File: config.mk
export PLATFORM = asap7
export DESIGN_NAME = lcg_step
export DESIGN_NICKNAME = d
export VERILOG_FILES = /design/src/rtl/lcg_chk_pkg.sv /design/src/rtl/lcg_step.sv
export SDC_FILE = /design/constraint.sdc
export NUM_CORES = 1
export LEC_CHECK = 0
export BUFFER_PORTS_ARGS = -buffer_cell BUFx2_ASAP7_75t_R
export CAP_MARGIN = 20
export CORE_ASPECT_RATIO = 0.8
export CORE_MARGIN = 1.5
export CORE_UTILIZATION = 55
export CORNER = TC
export DETAILED_ROUTE_END_ITERATION = 7
export PLACE_DENSITY = 0.81
export SLEW_MARGIN = 10
export SYNTH_ARGS = -nofsm -noshare
export SYNTH_HDL_FRONTEND = slang
export SYNTH_SLANG_ARGS = --single-unit
File: constraint.sdc
# times in ps, capacitances in fF
create_clock -name vclk -period 1460
set_input_delay 73 -clock vclk [all_inputs]
set_output_delay 73 -clock vclk [all_outputs]
set_load 5 [all_outputs]
File: src/rtl/lcg_chk_pkg.sv
// Shared types and constants for the LCG stream checker.
// The default build has no MISR. Defining LCG_CHK_MISR_EN adds it.
package lcg_chk_pkg;

  typedef enum logic [1:0] {
    IDLE   = 2'd0,
    HUNT   = 2'd1,
    LOCKED = 2'd2
  } chk_state_t;

  localparam logic [31:0] LCG_MULT  = 32'h41C64E6D;
  localparam logic [31:0] LCG_INC   = 32'h00003039;
  localparam logic [31:0] MISR_POLY = 32'h04C11DB7;
  localparam logic [31:0] MISR_INIT = 32'hFFFFFFFF;

  function automatic logic [31:0] lcg_next(input logic [31:0] x,
                                           input logic [31:0] mult = LCG_MULT,
                                           input logic [31:0] inc  = LCG_INC);
    return x * mult + inc;
  endfunction

endpackage

File: src/rtl/lcg_step.sv
// Combinational LCG next-state calculator, x' = x*MULT + INC (mod 2^32).
module lcg_step
  import lcg_chk_pkg::*;
#(
  parameter logic [31:0] MULT = LCG_MULT,
  parameter logic [31:0] INC  = LCG_INC
) (
  input  logic [31:0] x,
  output logic [31:0] y
);

  assign y = lcg_next(x, MULT, INC);

endmodule

==> results of run 1 <==
==> critical path, stage by stage <==
cell and delay, ps:
BUFx2 49, INVx1 101, FAx1 173, AND2x2 54
AND2x2 23, FAx1 38, INVx1 21, FAx1 48
INVx1 22, FAx1 47, INVx1 23, FAx1 46
INVx1 20, FAx1 99, MAJx2 56, MAJx2 29
MAJx2 28, OA211x2 40, XNOR2x1 21, BUFx2 27
==> cell usage in the layout (no fill, tap or decap), types with 2 or more instances in the layout <==
cell type / instances
INVx1: 250
XNOR2x2: 160
FAx1: 153
AND2x2: 98
XOR2x2: 87
BUFx2: 64
AND3x1: 60
AO21x1: 59
OA21x2: 37
MAJx2: 36
NAND2x1: 35
NOR2x1: 27
OR2x2: 21
OR3x1: 13
OAI21x1: 10
XNOR2x1: 10
AOI21x1: 9
AO32x1: 7
AND4x1: 6
AO22x1: 4
AO221x1: 4
INVx2: 3
NAND3x1: 3
XOR2x1: 3
OA211x2: 3
AOI211x1: 3
OA31x2: 2
OR4x1: 2
AO21x2: 2
AOI22x1: 2
==> cell type report <==
| cell class | instances | area share |
|---|---|---|
| inverters | 255 | 0.0831 |
| multi-input cells | 861 | 0.861 |
| well taps | 100 | 0.0215 |
| repair buffers | 64 | 0.0343 |
==> kinds of logic (layout without fill, tap and decap cells) <==
group / count (synthesis) / after routing / synth area share
fa+ha+maj: 189 / 189 / 0.272
compound gates: 143 / 143 / 0.114
buf+inv: 302 / 319 / 0.115
xor+xnor: 260 / 260 / 0.317
simple gates: 269 / 269 / 0.182
==> per-stage QoR <==
stage               setup slack [ps]  utilization  cells
finish                           337        0.583   1280
global route                     295        0.583   1280
CTS                              343        0.583   1280
detailed placement               343        0.583   1280
global placement                 355        0.583   1280
floorplan                        498            -   1163
==> metal layers <==
layer / track usage / wire length [um] / vias up
M2: 0.249 / 959 / 5131
M3: 0.183 / 1260 / 675
M1: - / - / 3217
M6: 0 / 0 / 0
M7: 0 / 0 / -
M5: 0.00463 / 29 / 0
M4: 0.0200 / 414 / 38
==> final timing paths <==
check | to | slack, ps
worst min-delay path | y[4] | 257
worst max-delay path | y[31] | 337
==> flow_metrics.env, run 1 <==
export IMPL_run_status="completed"
export IMPL_yosys_area_top_type_share=0.236
export IMPL_arrival_ps=1050
export IMPL_initial_core_util=0.567
export IMPL_ant_nets=0
export IMPL_drive_gt1_frac=0.439
export IMPL_overflow=0
export IMPL_grt_pass1_vias=8439
export IMPL_synth_avg_cell_area_sq_um=0.114
export IMPL_postCtsResizedCells=0
export IMPL_drcViolationCount=0
export IMPL_synthesis_nets=1348
export IMPL_ys_seq_area_frac=0
export IMPL_critPathLaunch="x[3]"
export IMPL_cp_max_fo=25
export IMPL_finalHoldViolCount=0
export IMPL_grt_pass1_wl_mm=4.29
export IMPL_nFlopsAndLatches=0
export IMPL_synth_top_area_cell="FAx1"
export IMPL_regArea_sq_um=0
export IMPL_synth_area_leaders="FAx1, XNOR2x2, XOR2x2, INVx1, AND2x2"
export IMPL_nNetsFinal=1367
export IMPL_relSlewSlack=0.318
export IMPL_yosys_cell_count_top_type="INVx1"
export IMPL_yosys_cell_types_count=41
export IMPL_synth_common_cells="INVx1, XNOR2x2, FAx1"
export IMPL_dr_pass1_iters=4
export IMPL_grt_max_degree=29
export IMPL_routed_wl_mm=2.67
export IMPL_period_needed_ps=1123
export IMPL_tightest_slew_ps=218
export IMPL_viasPerCell=7.08
export IMPL_die_h_um=16.9
export IMPL_num_rows=50
export IMPL_setup_violations=0
export IMPL_hold_path_class="input port to primary output"
export IMPL_cts_setup_buffers=0
export IMPL_core_area_sq_um=233
export IMPL_areaGrowthSynthToFinish_pct=2.73
export IMPL_max_cap_viol_count=0
export IMPL_ys_warn_count=1
export IMPL_whs_path_depth=3
export IMPL_fp_dieW_um=20.3
export IMPL_placed_cell_area_sq_um=136
export IMPL_io_pins=64
export IMPL_critPathKind="input port to primary output"
export IMPL_crit_path_end_kind="primary output"
export IMPL_holdWs_ps=257
export IMPL_tns_ps=0
export IMPL_track_usage=0.0944
export IMPL_first_iter_violations=257
export IMPL_final_max_slew_violation_count=0
export IMPL_final_area_sq_um=136
export IMPL_wire_per_inst_um=2.08
export IMPL_synth_area_sq_um=132
export IMPL_gp_congestion=0.615
export IMPL_crit_required_ps=1387
export IMPL_die_area_sq_um=343
export IMPL_postSynthCellCount=1163
export IMPL_clkbuf_count=0
export IMPL_nFillCells=1235
export IMPL_place_hpwl_mm=2.38
export IMPL_ctsHoldBuffers=0
export IMPL_finalCritPeriodShare=0.769
export IMPL_vias=9061
export IMPL_portBuffers=64
export IMPL_hold_start="x[4]"
export IMPL_start_kind="input port"
export IMPL_fmax_mhz=891
export IMPL_antenna_cells=0
export IMPL_rsz0062_at_grt="no"
export IMPL_multi_input_area_sq_um=117
Power of run 1 is not shown: default switching activity piles up to over one toggle a cycle in this logic, so the estimate is an artifact.
==> inputs of run 2 (changes only) <==
--- a/config.mk
+++ b/config.mk
@@ -12,7 +12,7 @@
 export CORE_UTILIZATION = 55
 export CORNER = TC
 export DETAILED_ROUTE_END_ITERATION = 7
-export PLACE_DENSITY = 0.81
+export PLACE_DENSITY = 0.84
 export SLEW_MARGIN = 10
 export SYNTH_ARGS = -nofsm -noshare
 export SYNTH_HDL_FRONTEND = slang
==> constraint.sdc (replaced) <==
# times in ps, capacitances in fF
create_clock -name vclk -period 990
set_input_delay 49.5 -clock vclk [all_inputs]
set_output_delay 49.5 -clock vclk [all_outputs]
set_load 5 [all_outputs]
==> run 2 against run 1 <==
Net effect:
- hold slack got worse by 53 ps
- global-route usage increased by 0.13 points
- final cell count increased by 3.2%
- clock-buffer cell count unchanged
- critical endpoint is now y[30]
==> flow_metrics.env, run 2 (synthesis results as in run 1) <==
export IMPL_run_status="completed"
export IMPL_drive_gt1_frac=0.459
export IMPL_whs_endpoint="y[3]"
export IMPL_track_usage=0.0958
export IMPL_cp_max_fo=17
export IMPL_place_ws_ps=12.2
export IMPL_final_common_cell="INVx1"
export IMPL_fmax_mhz=1030
export IMPL_antenna_cells=0
export IMPL_critPathKind="input port to primary output"
export IMPL_portBuffers=64
export IMPL_crit_path_end_kind="primary output"
export IMPL_layout_setup_ws_ps=20.9
export IMPL_nNetsFinal=1408
export IMPL_worst_path_most_repeated_cell="INVx1"
export IMPL_arrival_ps=920
export IMPL_regArea_sq_um=0
export IMPL_crit_buf_inv=11
export IMPL_gp_congestion=0.605
export IMPL_routed_wl_mm=2.74
export IMPL_die_h_um=16.9
export IMPL_critPathLaunch="x[9]"
export IMPL_initial_core_util=0.567
export IMPL_start_kind="input port"
export IMPL_slowest_delay_ps=68
export IMPL_layout_common_cells="INVx1, XNOR2x2, FAx1"
export IMPL_ant_nets=0
export IMPL_io_pins=64
export IMPL_crit_required_ps=941
export IMPL_utilization=0.598
export IMPL_ctsHoldBuffers=0
export IMPL_areaGrowthSynthToFinish_pct=5.50
export IMPL_nFlopsAndLatches=0
export IMPL_num_rows=50
export IMPL_use_m2=0.232
export IMPL_period_needed_ps=969
export IMPL_first_iter_violations=295
export IMPL_crit_family="adder cells"
export IMPL_grt_busiest_layer="M2"
export IMPL_grt_pass1_vias=8744
export IMPL_finalCritPeriodShare=0.979
export IMPL_fp_dieW_um=20.3
export IMPL_clkbuf_count=0
export IMPL_max_cap_viol_count=0
export IMPL_grtUsagem3=0.193
export IMPL_core_area_sq_um=233
export IMPL_tightest_slew_ps=189
export IMPL_drcViolationCount=0
export IMPL_tns_ps=0
export IMPL_relSlewSlack=0.410
export IMPL_grt_pass1_wl_mm=4.37
export IMPL_dr_pass1_iters=6
export IMPL_wire_per_inst_um=2.08
export IMPL_viasPerCell=7.04
export IMPL_grt_max_degree=22
export IMPL_final_max_slew_violation_count=0
export IMPL_die_area_sq_um=343
export IMPL_overflow=0
export IMPL_use_m4=0.0300
export IMPL_setup_violations=0
export IMPL_hold_start="x[1]"
export IMPL_vias=9302
export IMPL_cp_slowest_cell="FAx1"
export IMPL_place_hpwl_mm=2.46
export IMPL_hold_path_class="input port to primary output"
export IMPL_whs_path_depth=4
export IMPL_finalHoldViolCount=0
-- run 2: layout make-up --
class	instances	area, sq um
Fill cell	1159	93.7
Inverter	255	11.3
Multi-Input combinational cell	861	117
Tap cell	100	2.92
Timing Repair Buffer	105	8.31
-- run 2: worst max path at each step --
stage	cells past startpoint	end	slack, ps
floorplan	27	y[30]	75
finish	29	y[30]	21
CTS	28	y[30]	12
global route	29	y[30]	-10
detailed placement	28	y[30]	12
global placement	28	y[30]	25
-- run 2: worst min-delay path, delay by kind of cell --
family / cells / cell delay, ps
compound gates: 1 / 24
xor+xnor: 1 / 22
buf+inv: 2 / 58
-- run 2: timing repair --
item / in CTS / in global routing
gates resized for setup: 0 / 1
setup buffers: 0 / 20
endpoints found under the setup margin: 0 / 7
-- run 2: per-stage QoR --
step	instances	hold WS (ps)	area, sq um
floorplan	1163	159	132
global placement	1301	204	138
detailed placement	1301	203	138
CTS	1301	203	138
global route	1321	207	140
finish	1321	205	140
-- run 2: routing by layer --
metal / up-vias / routed length, um / part of all wire
M7: - / 0 / 0
M6: 0 / 0 / 0
M5: 0 / 45 / 0.016
M4: 58 / 454 / 0.17
M3: 727 / 1340 / 0.49
M2: 5222 / 904 / 0.33
M1: 3295 / - / -
Power of run 2 is left out for the same reason.
